`src/rtl/fan_ctrl_pkg.sv`:
```
// Shared constants and helpers for the fan tachometer measurement block.
// Holds the default parameter values, the startup sequencing state type used
// by the tach front end, and the width helper for the glitch-filter counter.
package fan_ctrl_pkg;

  localparam int unsigned DefCntWidth     = 16;
  localparam int unsigned DefWindowTicks  = 1000;
  localparam int unsigned DefFilterLen    = 4;
  localparam int unsigned DefStallWindows = 3;

  // Startup sequence of the tach front end: two cycles to fill the
  // synchronizer, one cycle to load the settled level, then normal running.
  typedef enum logic [1:0] {
    StFill0,
    StFill1,
    StLoad,
    StRun
  } prime_state_e;

  // Bits needed for a counter running 0 .. len-1, never less than 1.
  function automatic int unsigned filt_cnt_width(input int unsigned len);
    return (len <= 2) ? 1 : $clog2(len);
  endfunction

endpackage

```
`src/rtl/fan_tach_filter.sv`:
```
// Tach front end: 2-flop synchronizer, optional glitch filter and rising-edge
// detector producing a registered one-cycle pulse per qualified rising edge.
//
// Build option: define FAN_TACH_GLITCH_FILTER_EN to enable the glitch filter.
// Without it the qualified level is the synchronized input and FILTER_LEN is
// unused.
//
// Ports:
//   i_clk        clock, rising edge
//   i_rst        synchronous active-high reset
//   i_tach       asynchronous tach input
//   o_tach_pulse one-cycle strobe per qualified rising edge
module fan_tach_filter
  import fan_ctrl_pkg::*;
#(
  parameter int unsigned FILTER_LEN = DefFilterLen
) (
  input  logic i_clk,
  input  logic i_rst,
  input  logic i_tach,
  output logic o_tach_pulse
);

  if (FILTER_LEN < 2) begin : gen_filter_len_check
    $error("FILTER_LEN must be at least 2");
  end

  logic         sync1_q;
  logic         sync2_q;
  logic         qual;
  logic         prev_q;
  logic         pulse_q;
  prime_state_e state_q;

  always_ff @(posedge i_clk) begin
    if (i_rst) begin
      sync1_q <= 1'b0;
      sync2_q <= 1'b0;
    end else begin
      sync1_q <= i_tach;
      sync2_q <= sync1_q;
    end
  end

`ifdef FAN_TACH_GLITCH_FILTER_EN
  localparam int unsigned FiltW = filt_cnt_width(FILTER_LEN);
  localparam logic [FiltW-1:0] FiltLast = FiltW'(FILTER_LEN - 1);

  logic             level_q;
  logic [FiltW-1:0] filt_cnt_q;

  // Level flips only once the synchronized input has disagreed with it for
  // FILTER_LEN consecutive cycles; any agreement restarts the count.
  always_ff @(posedge i_clk) begin
    if (i_rst) begin
      level_q    <= 1'b0;
      filt_cnt_q <= '0;
    end else if (state_q != StRun) begin
      level_q    <= sync2_q;
      filt_cnt_q <= '0;
    end else if (sync2_q == level_q) begin
      filt_cnt_q <= '0;
    end else if (filt_cnt_q == FiltLast) begin
      level_q    <= sync2_q;
      filt_cnt_q <= '0;
    end else begin
      filt_cnt_q <= filt_cnt_q + 1'b1;
    end
  end

  assign qual = level_q;
`else
  assign qual = sync2_q;
`endif

  // Until the synchronizer holds a real sample the edge detector just tracks
  // the level, so a tach that is already high at reset release never pulses.
  always_ff @(posedge i_clk) begin
    if (i_rst) begin
      state_q <= StFill0;
      prev_q  <= 1'b0;
      pulse_q <= 1'b0;
    end else begin
      case (state_q)
        StFill0: state_q <= StFill1;
        StFill1: state_q <= StLoad;
        StLoad:  state_q <= StRun;
        default: state_q <= StRun;
      endcase
      if (state_q == StRun) begin
        pulse_q <= qual & ~prev_q;
        prev_q  <= qual;
      end else begin
        pulse_q <= 1'b0;
        prev_q  <= sync2_q;
      end
    end
  end

  assign o_tach_pulse = pulse_q;

endmodule

```
`src/rtl/fan_tach_meas.sv`:
```
// Fan tachometer measurement: counts qualified tach edges over a window of
// i_tick strobes, publishes the count at each window close and flags a stall
// after STALL_WINDOWS consecutive empty windows.
//
// Build option: FAN_TACH_GLITCH_FILTER_EN enables the glitch filter in the
// tach front end (see fan_tach_filter).
//
// Ports:
//   i_clk        clock, rising edge
//   i_rst        synchronous active-high reset
//   i_tick       one-cycle time-base strobe
//   i_tach       asynchronous tach input
//   o_tach_pulse one-cycle strobe per qualified tach rising edge
//   o_clr_cnt    one-cycle strobe the cycle after window close
//   o_tach_cnt   edge count of the last completed window (saturating)
//   o_cnt_valid  high once a window has completed
//   o_fan_stall  stall flag
module fan_tach_meas
  import fan_ctrl_pkg::*;
#(
  parameter int unsigned CNT_WIDTH     = DefCntWidth,
  parameter int unsigned WINDOW_TICKS  = DefWindowTicks,
  parameter int unsigned FILTER_LEN    = DefFilterLen,
  parameter int unsigned STALL_WINDOWS = DefStallWindows
) (
  input  logic                 i_clk,
  input  logic                 i_rst,
  input  logic                 i_tick,
  input  logic                 i_tach,
  output logic                 o_tach_pulse,
  output logic                 o_clr_cnt,
  output logic [CNT_WIDTH-1:0] o_tach_cnt,
  output logic                 o_cnt_valid,
  output logic                 o_fan_stall
);

  localparam int unsigned WinW = (WINDOW_TICKS > 1) ? $clog2(WINDOW_TICKS) : 1;
  localparam int unsigned ZeroW = $clog2(STALL_WINDOWS + 1);
  localparam logic [WinW-1:0] WinLast = WinW'(WINDOW_TICKS - 1);
  localparam logic [ZeroW-1:0] ZeroMax = ZeroW'(STALL_WINDOWS);
  localparam logic [CNT_WIDTH-1:0] AccMax = '1;

  logic                 pulse;
  logic                 close;
  logic [WinW-1:0]      win_q;
  logic [CNT_WIDTH-1:0] acc_q;
  logic [CNT_WIDTH-1:0] acc_inc;
  logic [ZeroW-1:0]     zero_q;
  logic                 clr_q;
  logic [CNT_WIDTH-1:0] cnt_q;
  logic                 valid_q;
  logic                 stall_q;

  fan_tach_filter #(
    .FILTER_LEN (FILTER_LEN)
  ) u_filter (
    .i_clk        (i_clk),
    .i_rst        (i_rst),
    .i_tach       (i_tach),
    .o_tach_pulse (pulse)
  );

  assign close = i_tick && (win_q == WinLast);

  // Accumulator plus the current pulse, saturating; at close this is the
  // captured value so a pulse in the closing cycle lands in that window.
  always_comb begin
    acc_inc = acc_q;
    if (pulse && (acc_q != AccMax)) begin
      acc_inc = acc_q + 1'b1;
    end
  end

  always_ff @(posedge i_clk) begin
    if (i_rst) begin
      win_q   <= '0;
      acc_q   <= '0;
      zero_q  <= '0;
      clr_q   <= 1'b0;
      cnt_q   <= '0;
      valid_q <= 1'b0;
      stall_q <= 1'b0;
    end else begin
      clr_q <= close;
      if (i_tick) begin
        win_q <= close ? '0 : win_q + 1'b1;
      end
      if (close) begin
        acc_q   <= '0;
        cnt_q   <= acc_inc;
        valid_q <= 1'b1;
        if (acc_inc == '0) begin
          if (zero_q != ZeroMax) begin
            zero_q <= zero_q + 1'b1;
          end
          // Stall rises on the capture that takes the counter to its limit.
          if (zero_q >= ZeroMax - 1'b1) begin
            stall_q <= 1'b1;
          end
        end else begin
          zero_q  <= '0;
          stall_q <= 1'b0;
        end
      end else begin
        acc_q <= acc_inc;
      end
    end
  end

  assign o_tach_pulse = pulse;
  assign o_clr_cnt    = clr_q;
  assign o_tach_cnt   = cnt_q;
  assign o_cnt_valid  = valid_q;
  assign o_fan_stall  = stall_q;

endmodule

```
`config.mk`:
```
export PLATFORM = ihp-sg13g2
export DESIGN_NAME = fan_tach_meas
export DESIGN_NICKNAME = d
export VERILOG_FILES = /design/src/rtl/fan_ctrl_pkg.sv /design/src/rtl/fan_tach_filter.sv /design/src/rtl/fan_tach_meas.sv
export SDC_FILE = /design/constraint.sdc
export NUM_CORES = 1
export LEC_CHECK = 0
export BUFFER_PORTS_ARGS = -buffer_cell sg13g2_buf_2
export CAP_MARGIN = 40
export CORE_AREA = 18 18 119 122
export CTS_BUF_LIST = sg13g2_buf_8
export DETAILED_ROUTE_END_ITERATION = 10
export DIE_AREA = 0 0 137 140
export MAX_ROUTING_LAYER = Metal4
export PLACE_DENSITY = 0.67
export SLEW_MARGIN = 20
export SYNTH_ARGS = -nofsm -noshare
export SYNTH_HDL_FRONTEND = slang
export SYNTH_SLANG_ARGS = --single-unit
export TNS_END_PERCENT = 30
```
`constraint.sdc`:
```
create_clock -name i_clk -period 2.22 [get_ports i_clk]
set_clock_uncertainty 0.05 [all_clocks]
set_input_delay 0.444 -clock i_clk [delete_from_list [all_inputs] [get_ports i_clk]]
set_output_delay 0.444 -clock i_clk [all_outputs]
set_load 0.1 [all_outputs]
```
# == After elaboration in Yosys (flattened, before gate mapping) ==
# Index checks and enable logic that the tools add are counted.
# word_totals
reg_bits,53
latch_bits,0
ramBits,0
mem_bits_ro,0
input_bits,4
elab_cells,41
memories,0
# op_classes
add_sub_neg,3
n_mul,0
div,0
order_cmp,1
n_eq_ne,7
shift,0
muxes,7
n_bitwise,3
n_reduce_logical,8
# op_table
operator,n
$add A16 B1 Y16 const B,1
$logic_not A16 Y1,1
$mux W16,1
$ne A16 B16 Y1 const B,1
$add A10 B1 Y10 const B,1
$eq A10 B10 Y1 const B,1
$mux W10,1
$mux W2,2
$ne A2 B1 Y1 const B,2
$pmux W2 S2,1
$reduce_and A2 Y1,2
$reduce_or A2 Y1,2
$add A2 B1 Y2 const B,1
$eq A2 B1 Y1 const B,1
$eq A2 B2 Y1 const B,1
$ge A2 B2 Y1 const B,1
$logic_and A1 B1 Y1,2
$logic_not A2 Y1,1
$mux W1,2
$ne A2 B2 Y1 const B,1
$not A1 Y1,2
$and A1 B1 Y1,1

# == Depth between registers and ports, before layout ==
# Gate-level depths: netlist of run 1.
# depth
word_depth,6
mapped_depth,8
ltp_nobuf,6

# == Cells and area by module ==
# From an unflattened synthesis of run 1, not the netlist that was laid out.
# hier_totals
hier_cells,267
hier_area_um2,4663.0
# modules_own_cells
module,n_inst,cells_per_inst,area_each_um2,seq_area_each_um2
fan_tach_meas,1,251,4272.9,2302.5
fan_tach_filter,1,16,390.1,293.9

# == Worst setup path before layout of run 1 ==
# Ideal clock, no wire load.
# synth_timing
kind,register -> register
startpoint,"register u_filter.pulse_q, in the netlist u_filter.o_tach_pulse"
endpoint,register zero_q[0]
setup_time_ns,0.128
arrival_time_ns,1.427
t_required_ns,2.042
setup_slack_ns,0.614
path_stages_with_launch,7
period_less_slack_ns,1.606
cell_sequence,dfrbpq_1 and4_1 and4_1 nand4_1 xor2_1 nand3_1 o21ai_1
# synth_between
elab_chain_len,5
word_cells_on_any_way,6
cone_classes,eq/ne: 1; mux: 2; reduce/logical: 3
# synth_lines
element,line,text
"start, declared",fan_tach_filter.sv:32,logic pulse_q;
"start signal, assigned",fan_tach_filter.sv:91,pulse_q <= qual & ~prev_q;
$logic_and A1 B1 Y1 (*),fan_tach_meas.sv:69,if (pulse && (acc_q != AccMax)) begin
$mux W16 (*),fan_tach_meas.sv:69,
$logic_not A16 Y1 (*),fan_tach_meas.sv:92,if (acc_inc == '0) begin
$ne A2 B1 Y1 (no source line),-,
$reduce_and A2 Y1 (no source line),-,
"end signal, assigned",fan_tach_meas.sv:94,zero_q <= zero_q + 1'b1;
"end, declared",fan_tach_meas.sv:48,logic [ZeroW-1:0] zero_q;
# Every way passes the cells marked *; elsewhere a longest branch is shown, timed or not.
# A chain may end at the register's enable or synchronous reset.

# == Worst setup path in the final report of run 1 ==
# layout_timing
startpoint,input i_tick
endpoint,"register cnt_q[4], in the netlist o_tach_cnt[4]"
# layout_between
elab_chain_len,1
# layout_lines
element,line,text
"start, declared",fan_tach_meas.sv:28,"input logic i_tick,"
$logic_and A1 B1 Y1,fan_tach_meas.sv:63,assign close = i_tick && (win_q == WinLast);
"end signal, assigned",fan_tach_meas.sv:90,cnt_q <= acc_inc;
"end, declared",fan_tach_meas.sv:50,logic [CNT_WIDTH-1:0] cnt_q;
# Every way passes these cells.

==> flow_summary.ini, run 1 <==
[outcome]
status = completed

[critical_path]
slowest_delay_ns = 0.22
start_kind = input port
cp.arrival_ns = 1.60
crit_type = in2reg
critPathCaptureType = flop
crit_fanout = 8
path_cells = buf_2, nand3_1, nor2_1, nand3_1, buf_1, buf_1, o21ai_1, and2_1
cp_top_family = simple AND/OR/NAND/NOR gates
path_buf_inv = 3
slowest_stage = nand3_1
required_ns = 2.23
cp.depth = 8
reg2reg_depth = 6

[cts]
clkSinkCount = 53
clk_pin_slew_ns = 0.03
hold_buffers = 0
cts_tree = done
clock_tree.buffer_depth = 2
cts-root-buf = buf_8
ctsResizeCount = 0
h-tree-depth = 3
post-cts-setup-buffers = 0
cts_inserted_buffers = 9
clk_latency_ns = 0.17

[placement]
place_ws_ns = 0.449
placed_cell_area_um2 = 5020
io_buffers = 23
place.gp.congestion = 0.561
dp_hpwl_um = 5420

[layout]
syn_to_final_growth_pct = 18.3
stdcell_area_um2 = 5240
drive_above_1_share_pct = 9.47
diodes = 0
final_util_pct = 51.2
nets = 341

[timing]
finalSetupTns_ns = 0
slew_viol_final = 0
setup_viol = 0
worst_pin_slew_ns = 0.311
grt_setup_unrepaired = false
hold_viol = 0
drv_fanout = 0
max_clock_freq_mhz = 628
setup_ws_ns = 0.628
period_minus_slack_ns = 1.59
max-slew-margin-rel_pct = 87.6
fin_crit_sh_pct = 71.7

[detailed_routing]
dr_total_vias = 1813
drtIter0Drc = 178
post-route-drc-count = 0
viasPerCell = 5.36
metal4_length_um = 224
post_drt_wl_per_cell_um = 20.2
wl_metal3_um = 2760
dr.pass1.iters = 4
drt-metal2-wl_um = 3850
wirelength_um = 6840
drtAntennaViolNets = 0

[floorplan]
die_w_um = 137
coreArea_um2 = 10200
n_tap_cell = 0
die_h_um = 140
row_count = 27
ioPinCount = 24
initial_core_util_pct = 43.3
die_area_um2 = 19200

[grt]
grt_first_pass_wirelength_um = 11200
grt_max_degree = 9
grt_pass1_vias = 1856
overflow = 0
track_usage_pct = 7.32
antenna_found_initial = 0

[min_path]
whs_path_depth = 1
hp-class = reg2reg

[synth]
synth.most_common_cell = dfrbpq_1
synth_area_per_cell_um2 = 17.8
syn_area_um2 = 4430
ys_types = 26
ys_seq_area_share_pct = 58.6
synthCells = 249
synth_top_area_share_pct = 58.6
synth_largest_area_cell = dfrbpq_1
yosysWarnings = 1
synth_seq_cells = 53
synth.top_cells.by_count = dfrbpq_1 (53), nor2_1 (33), a21oi_1 (21), nand2_1 (20), o21ai_1 (16)
synth_area_leaders = dfrbpq_1 (59%), nor2_1 (5.4%), a21oi_1 (4.3%)
ys.flop_type = dfrbpq_1

[pwr]
p_leak_nw = 334
p_total_mw = 1.86
ir_worst_vdd_mv = 2.41
power_density_nw_per_um2 = 355

[job]
drv_cap = 0
==> state kept, by name, summed over array words and instances, names as in the netlist <==
register and count:
u_filter.o_tach_pulse 1, o_tach_cnt 16, o_clr_cnt 1, acc_q 16, o_cnt_valid 1, zero_q 2
o_fan_stall 1, u_filter.state_q 2, u_filter.prev_q 1, u_filter.sync1_q 1, u_filter.qual 1, win_q 10
==> report_power, final <==
group / switching (mW) / total, mW / internal [mW]
sequential: 0.00305 / 1.31 / 1.30
combinational: 0.0247 / 0.0333 / 0.00866
clock: 0.220 / 0.522 / 0.302
==> cells by family (layout without fill, tap and decap cells) <==
kind of cell              Yosys count  in the layout  share of synthesized area, %
and+or+nand+nor                   116            116                          23.5
DFF                                53             53                          58.6
AOI/OAI and AO/OA                  40             40                          8.35
buffers and inverters              21             58                          3.36
xor gates and xnor gates           17             17                          5.57
other                               1             53                         0.164
muxes                               1              1                         0.410
==> layer usage <==
| metal | up-vias | global-route usage, % | part of all wire, % |
|---|---|---|---|
| Metal1 | 1016 | - | - |
| Metal2 | 756 | 14.3 | 56 |
| Metal3 | 41 | 7.55 | 40 |
| Metal4 | 0 | 0 | 3.3 |
| Metal5 | - | - | 0 |
==> final cells by class <==
class,count,area [um2]
clock buffers,9,212
clock inverters,3,16.3
tie cells,53,385
multi-input cells,174,1680
inverters,11,59.9
repair buffers,35,296
fillers,579,5000
flip-flops and latches,53,2600
==> path summary, 6_finish.rpt <==
kind	endpoint	slack (ns)	from
hold / removal	u_filter.o_tach_pulse$_SDFF_PP0_	0.20	u_filter.prev_q$_SDFF_PP0_
setup / recovery	o_tach_cnt[4]$_SDFFE_PP0P_	0.63	i_tick
hold reg to reg	u_filter.o_tach_pulse$_SDFF_PP0_	0.20	u_filter.prev_q$_SDFF_PP0_
setup reg to reg	zero_q[0]$_SDFFE_PP0P_	0.64	acc_q[1]$_SDFF_PP0_
==> cell usage in the layout, fill, tap and decap left out, types with 3 or more instances in the layout <==
master	n
and2_1	11
nand4_1	6
nand2_1	20
nor3_1	7
nand3_1	10
and4_1	6
inv_1	14
and3_1	5
a21oi_1	21
buf_8	9
xor2_1	9
buf_2	23
dfrbpq_1	53
or3_1	3
o21ai_1	16
xnor2_1	8
nor2b_1	6
buf_1	12
nor4_1	6
tiehi	53
nor2_1	33
==> through the flow <==
stage	hold WS [ns]	instances
2_1_floorplan	0.168	301
3_3_place_gp	0.191	326
3_5_place_dp	0.196	326
4_1_cts	0.208	338
5_1_grt	0.218	338
6_report	0.201	338
==> worst register-to-register path, delay by kind of cell, from the launching register on <==
kind             cells  stage delay, ns
AO/OA/AOI/OAI        1            0.14
XOR/XNOR             1            0.20
flip-flops           1            0.24
AND/OR/NAND/NOR      4            0.82
No activity file was read; power rests on OpenSTA's default activity.
==> inputs of run 2 (changes only) <==
--- a/config.mk
+++ b/config.mk
@@ -12,7 +12,7 @@
 export DETAILED_ROUTE_END_ITERATION = 10
 export DIE_AREA = 0 0 137 140
 export MAX_ROUTING_LAYER = Metal4
-export PLACE_DENSITY = 0.67
+export PLACE_DENSITY = 0.69
 export SLEW_MARGIN = 20
 export SYNTH_ARGS = -nofsm -noshare
 export SYNTH_HDL_FRONTEND = slang
==> constraint.sdc (replaced) <==
create_clock -name i_clk -period 1.3 [get_ports i_clk]
set_clock_uncertainty 0.05 [all_clocks]
set_input_delay 0.26 -clock i_clk [delete_from_list [all_inputs] [get_ports i_clk]]
set_output_delay 0.26 -clock i_clk [all_outputs]
set_load 0.1 [all_outputs]
==> flow_summary.ini, run 2 (synthesis gave the netlist of run 1 again) <==
[placement]
io_buffers = 23
dpl.cell_count = 363
dp_hpwl_um = 5640
place.gp.congestion = 0.568
placed_cell_area_um2 = 5360

[critical_path]
critPathCaptureType = flop
path_cells = and4_2, and4_1, nand4_1, xor2_1, nand3_1, buf_4, o21ai_1
cp_top_family = simple AND/OR/NAND/NOR gates
slowest_stage = and4_2
cp.depth = 7
slowest_delay_ns = 0.23
start_kind = flop
crit_fanout = 5
reg2reg_depth = 7
cp.arrival_ns = 1.32
crit_type = reg2reg
path_buf_inv = 1
reg2reg_from = acc_q[0]$_SDFF_PP0_
crit_start = acc_q[0]$_SDFF_PP0_
required_ns = 1.30

[layout]
mostFrequentLayoutCell = tiehi
fin_cells = 382
stdcell_area_um2 = 5670
regArea_um2 = 2600
diodes = 0
nets = 381
multi_input_area_um2 = 1710
final_cell_mix = tiehi (53), dfrbpq_1 (49), buf_1 (38), nor2_1 (32), buf_2 (29)
fill_cells = 585
syn_to_final_growth_pct = 27.9
drive_above_1_share_pct = 14.7

[timing]
setup_ws_ns = -0.0132
fin_crit_sh_pct = 101
slew_viol_final = 0
finalSetupTns_ns = -0.0311
period_minus_slack_ns = 1.31
hold_viol = 0
max_clock_freq_mhz = 761
worst_pin_slew_ns = 0.219
drv_fanout = 0
grt_setup_unrepaired = true
setup_viol = 4
whs_ns = 0.187
max-slew-margin-rel_pct = 91.3

[pwr]
p_comb_share_pct = 1.9
power.switching_uw = 452
p_leak_nw = 307
seqPwrFrac_pct = 69.2
ir_worst_vdd_mv = 6.05
clkPwrFrac_pct = 28.9
p_total_mw = 3.22
intPower_mw = 2.77
switching_share_pct = 14.0
power_density_nw_per_um2 = 568

[grt]
grt_pass1_vias = 2060
overflow = 0
track_usage_pct = 7.79
antenna_found_initial = 0
grt_max_degree = 9
grt_first_pass_wirelength_um = 12100

[floorplan]
row_count = 27
die_h_um = 140
die_w_um = 137
coreArea_um2 = 10200
initial_core_util_pct = 43.3
ioPinCount = 24
n_tap_cell = 0
die_area_um2 = 19200

[cts]
cts_inserted_buffers = 9
h-tree-depth = 3
clk_pin_slew_ns = 0.03
clock_tree.buffer_depth = 2
clkSinkCount = 53
cts_tree = done
cts-root-buf = buf_8
clk_latency_ns = 0.18

[min_path]
hold_start = i_tach
whs_path_depth = 2
hp-class = in2reg

[detailed_routing]
wirelength_um = 7290
post_drt_wl_per_cell_um = 19.1
drtIter0Drc = 120
drtAntennaViolNets = 0
dr.pass1.iters = 4
viasPerCell = 5.23
dr_total_vias = 1997
post-route-drc-count = 0

[job]
drv_cap = 0

[outcome]
violations = setup timing
status = finished, violations left
## run 2: cell count changes in the layout (fill, tap and decap cells not counted), sizes merged
cell / previous run / this run
buf: 44 / 84
inv: 14 / 18
## run 2: final cells by class
| type | count | area share, % |
|---|---|---|
| inverter | 11 | 1.06 |
| timing repair buffer | 75 | 11.7 |
| clock inverter | 7 | 0.672 |
| tie | 53 | 6.79 |
| sequential | 53 | 45.9 |
| multi-input combinational | 174 | 30.1 |
| clock buffer | 9 | 3.75 |
## run 2: path summary, 6_finish.rpt
check | end | slack (ns)
setup / recovery | zero_q[0]$_SDFFE_PP0P_ | -0.01
hold / removal | u_filter.sync1_q$_SDFF_PP0_ | 0.19
setup reg to reg | zero_q[0]$_SDFFE_PP0P_ | -0.01
hold reg to reg | u_filter.o_tach_pulse$_SDFF_PP0_ | 0.20
## run 2: what timing repair did
| action | in CTS | in global routing |
|---|---|---|
| endpoints found under the setup margin | 4 | 16 |
| pin swaps | 5 | 8 |
| hold buffers | 0 | 0 |
| setup buffers | 1 | 2 |
| gates resized for setup | 4 | 7 |
## run 2: through the flow
stage               utilization, %  setup slack [ns]
floorplan                        -           -0.0812
global placement              52.3          -0.00357
detailed placement            52.3           -0.0284
CTS                           55.0          -0.00534
global route                  55.4           -0.0780
finish                        55.4           -0.0132
## run 2: power groups by stage
stage / combinational, mW / sequential [mW] / clock, mW
after floorplan: 0.0415 / 2.25 / 0
final: 0.0621 / 2.23 / 0.930
after global routing: 0.0721 / 2.23 / 1.02
after CTS: 0.0600 / 2.23 / 0.956
after detailed placement: 0.0597 / 2.25 / 0
after global placement: 0.0595 / 2.25 / 0
## run 2: layer usage
| metal | up-vias | track usage, % | routed length [um] | part of all wire (%) |
|---|---|---|---|---|
| Metal4 | 0 | 0 | 185 | 2.5 |
| Metal2 | 853 | 15.2 | 4210 | 58 |
| Metal5 | - | - | 0 | 0 |
| Metal3 | 45 | 8.11 | 2890 | 40 |
| Metal1 | 1099 | - | - | - |
## run 2: worst reg2reg max path, stage delays in order (launching register included)
cell      delay, ns
dfrbpq_1       0.18
and4_2         0.23
and4_1         0.17
nand4_1        0.11
xor2_1         0.14
nand3_1        0.12
buf_4          0.11
o21ai_1        0.07
==> inputs of run 3 (changes only) <==
--- a/config.mk
+++ b/config.mk
@@ -7,13 +7,12 @@
 export LEC_CHECK = 0
 export BUFFER_PORTS_ARGS = -buffer_cell sg13g2_buf_2
 export CAP_MARGIN = 40
-export CORE_AREA = 18 18 119 122
+export CORE_AREA = 18 18 125 128
 export CTS_BUF_LIST = sg13g2_buf_8
 export DETAILED_ROUTE_END_ITERATION = 10
-export DIE_AREA = 0 0 137 140
+export DIE_AREA = 0 0 143 146
 export MAX_ROUTING_LAYER = Metal4
-export PLACE_DENSITY = 0.69
-export SLEW_MARGIN = 20
+export PLACE_DENSITY = 0.63
 export SYNTH_ARGS = -nofsm -noshare
 export SYNTH_HDL_FRONTEND = slang
 export SYNTH_SLANG_ARGS = --single-unit
==> flow_summary.ini, run 3 (synthesis gave the netlist of run 1 again) <==
[timing]
max-slew-margin-rel_pct = 91.2
worst_pin_slew_ns = 0.220
fin_crit_sh_pct = 103
finalSetupTns_ns = -0.0675
slew_viol_final = 0
grt_setup_unrepaired = true
max_clock_freq_mhz = 749
setup_ws_ns = -0.0344
hold_viol = 0
setup_viol = 3
drv_fanout = 0
period_minus_slack_ns = 1.33

[critical_path]
reg2reg_from = acc_q[6]$_SDFF_PP0_
reg2reg_slack_ns = -0.03
required_ns = 1.30
crit_type = reg2reg
reg2reg_depth = 7
start_kind = flop
cp.arrival_ns = 1.33
path_cells = and4_2, and4_1, nand4_1, xor2_1, nand3_1, buf_4, o21ai_1
crit_start = acc_q[6]$_SDFF_PP0_
r2r-end = zero_q[0]$_SDFFE_PP0P_
crit_fanout = 4
slowest_delay_ns = 0.21
critPathCaptureType = flop
slowest_stage = and4_2

[layout]
diodes = 0
fin_cells = 380
stdcell_area_um2 = 5700
fill_cells = 659
nets = 379
syn_to_final_growth_pct = 28.7
final_util_pct = 50.6
mostFrequentLayoutCell = tiehi
drive_above_1_share_pct = 17.4
final_cell_mix = tiehi (53), dfrbpq_1 (47), buf_1 (35), nor2_1 (32), buf_2 (32)

[min_path]
hp-class = in2reg
whs_path_depth = 2
hold_start = i_tach
whs_endpoint = u_filter.sync1_q$_SDFF_PP0_

[cts]
clk_pin_slew_ns = 0.03
cts-root-buf = buf_8
hold_buffers = 0
clkSinkCount = 53
cts_inserted_buffers = 9
h-tree-depth = 3
clock_tree.buffer_depth = 2
cts_tree = done
clk_latency_ns = 0.18

[pwr]
p_leak_nw = 373
p_total_mw = 3.23
ir_worst_vdd_mv = 15.6
power_density_nw_per_um2 = 566

[grt]
track_usage_pct = 7.07
grt_pass1_vias = 2078
grt_max_degree = 9
overflow = 0
antenna_found_initial = 0
grt_first_pass_wirelength_um = 12000

[floorplan]
row_count = 28
initial_core_util_pct = 39.3
n_tap_cell = 0
ioPinCount = 24
die_area_um2 = 20900
die_w_um = 143
coreArea_um2 = 11300
die_h_um = 146

[detailed_routing]
post_drt_wl_per_cell_um = 19.6
post-route-drc-count = 0
dr.pass1.iters = 4
drtIter0Drc = 123
viasPerCell = 5.23
dr_total_vias = 1989
drtAntennaViolNets = 0
wirelength_um = 7440

[placement]
placed_cell_area_um2 = 5280
place.gp.congestion = 0.558
dp_hpwl_um = 5640
io_buffers = 23
dpl.cell_count = 358

[outcome]
violations = setup timing
status = finished, violations left

[job]
drv_cap = 0
## run 3: worst max-delay path by stage
stage | to | depth (start not counted)
5_1_grt | zero_q[0]$_SDFFE_PP0P_ | 7
2_1_floorplan | zero_q[0]$_SDFFE_PP0P_ | 6
6_report | zero_q[0]$_SDFFE_PP0P_ | 7
3_3_place_gp | o_tach_cnt[5]$_SDFFE_PP0P_ | 8
3_5_place_dp | o_tach_cnt[5]$_SDFFE_PP0P_ | 8
4_1_cts | zero_q[0]$_SDFFE_PP0P_ | 10
## run 3: repair_timing
action / 4_1_cts / 5_1_grt
pin swaps: 4 / 11
setup buffers: 2 / 4
setup endpoints to repair: 3 / 39
gates resized for setup: 4 / 19
hold endpoints to repair: 0 / 0
## run 3: area by class of cell
cell class | count | area, um2 | share of cell area [%]
Clock buffer | 9 | 212 | 3.72
Clock inverter | 7 | 38.1 | 0.668
Inverter | 11 | 59.9 | 1.05
Multi-Input combinational cell | 174 | 1750 | 30.7
Sequential cell | 53 | 2610 | 45.7
Tie cell | 53 | 385 | 6.74
Timing Repair Buffer | 73 | 650 | 11.4
## run 3: per-stage QoR
step | hold WS, ns | setup WS [ns]
after floorplan | 0.168 | -0.0812
after global placement | 0.175 | -0.0357
after detailed placement | 0.180 | -0.0537
after CTS | 0.170 | 0.00448
after global routing | 0.166 | -0.109
final | 0.184 | -0.0344
## run 3: where the power goes
| group | switching [mW] | internal [mW] |
|---|---|---|
| clock | 0.409 | 0.526 |
| combinational | 0.0440 | 0.0193 |
| sequential | 0.00545 | 2.22 |
## run 3: critical path: cells and delay by family, from the launching register on
| kind | cells | cell delay [ns] |
|---|---|---|
| and+or+nand+nor | 4 | 0.61 |
| DFF | 1 | 0.19 |
| xor gates and xnor gates | 1 | 0.16 |
| buffers and inverters | 1 | 0.11 |
| AOI/OAI and AO/OA | 1 | 0.08 |
## run 3: layer usage
| metal | global-route usage (%) | wire [um] | vias up | share of wire [%] |
|---|---|---|---|---|
| Metal3 | 7.89 | 3050 | 31 | 41 |
| Metal5 | - | 0 | - | 0 |
| Metal1 | - | - | 1100 | - |
| Metal2 | 12.8 | 4190 | 858 | 56 |
| Metal4 | 0.260 | 194 | 0 | 2.6 |
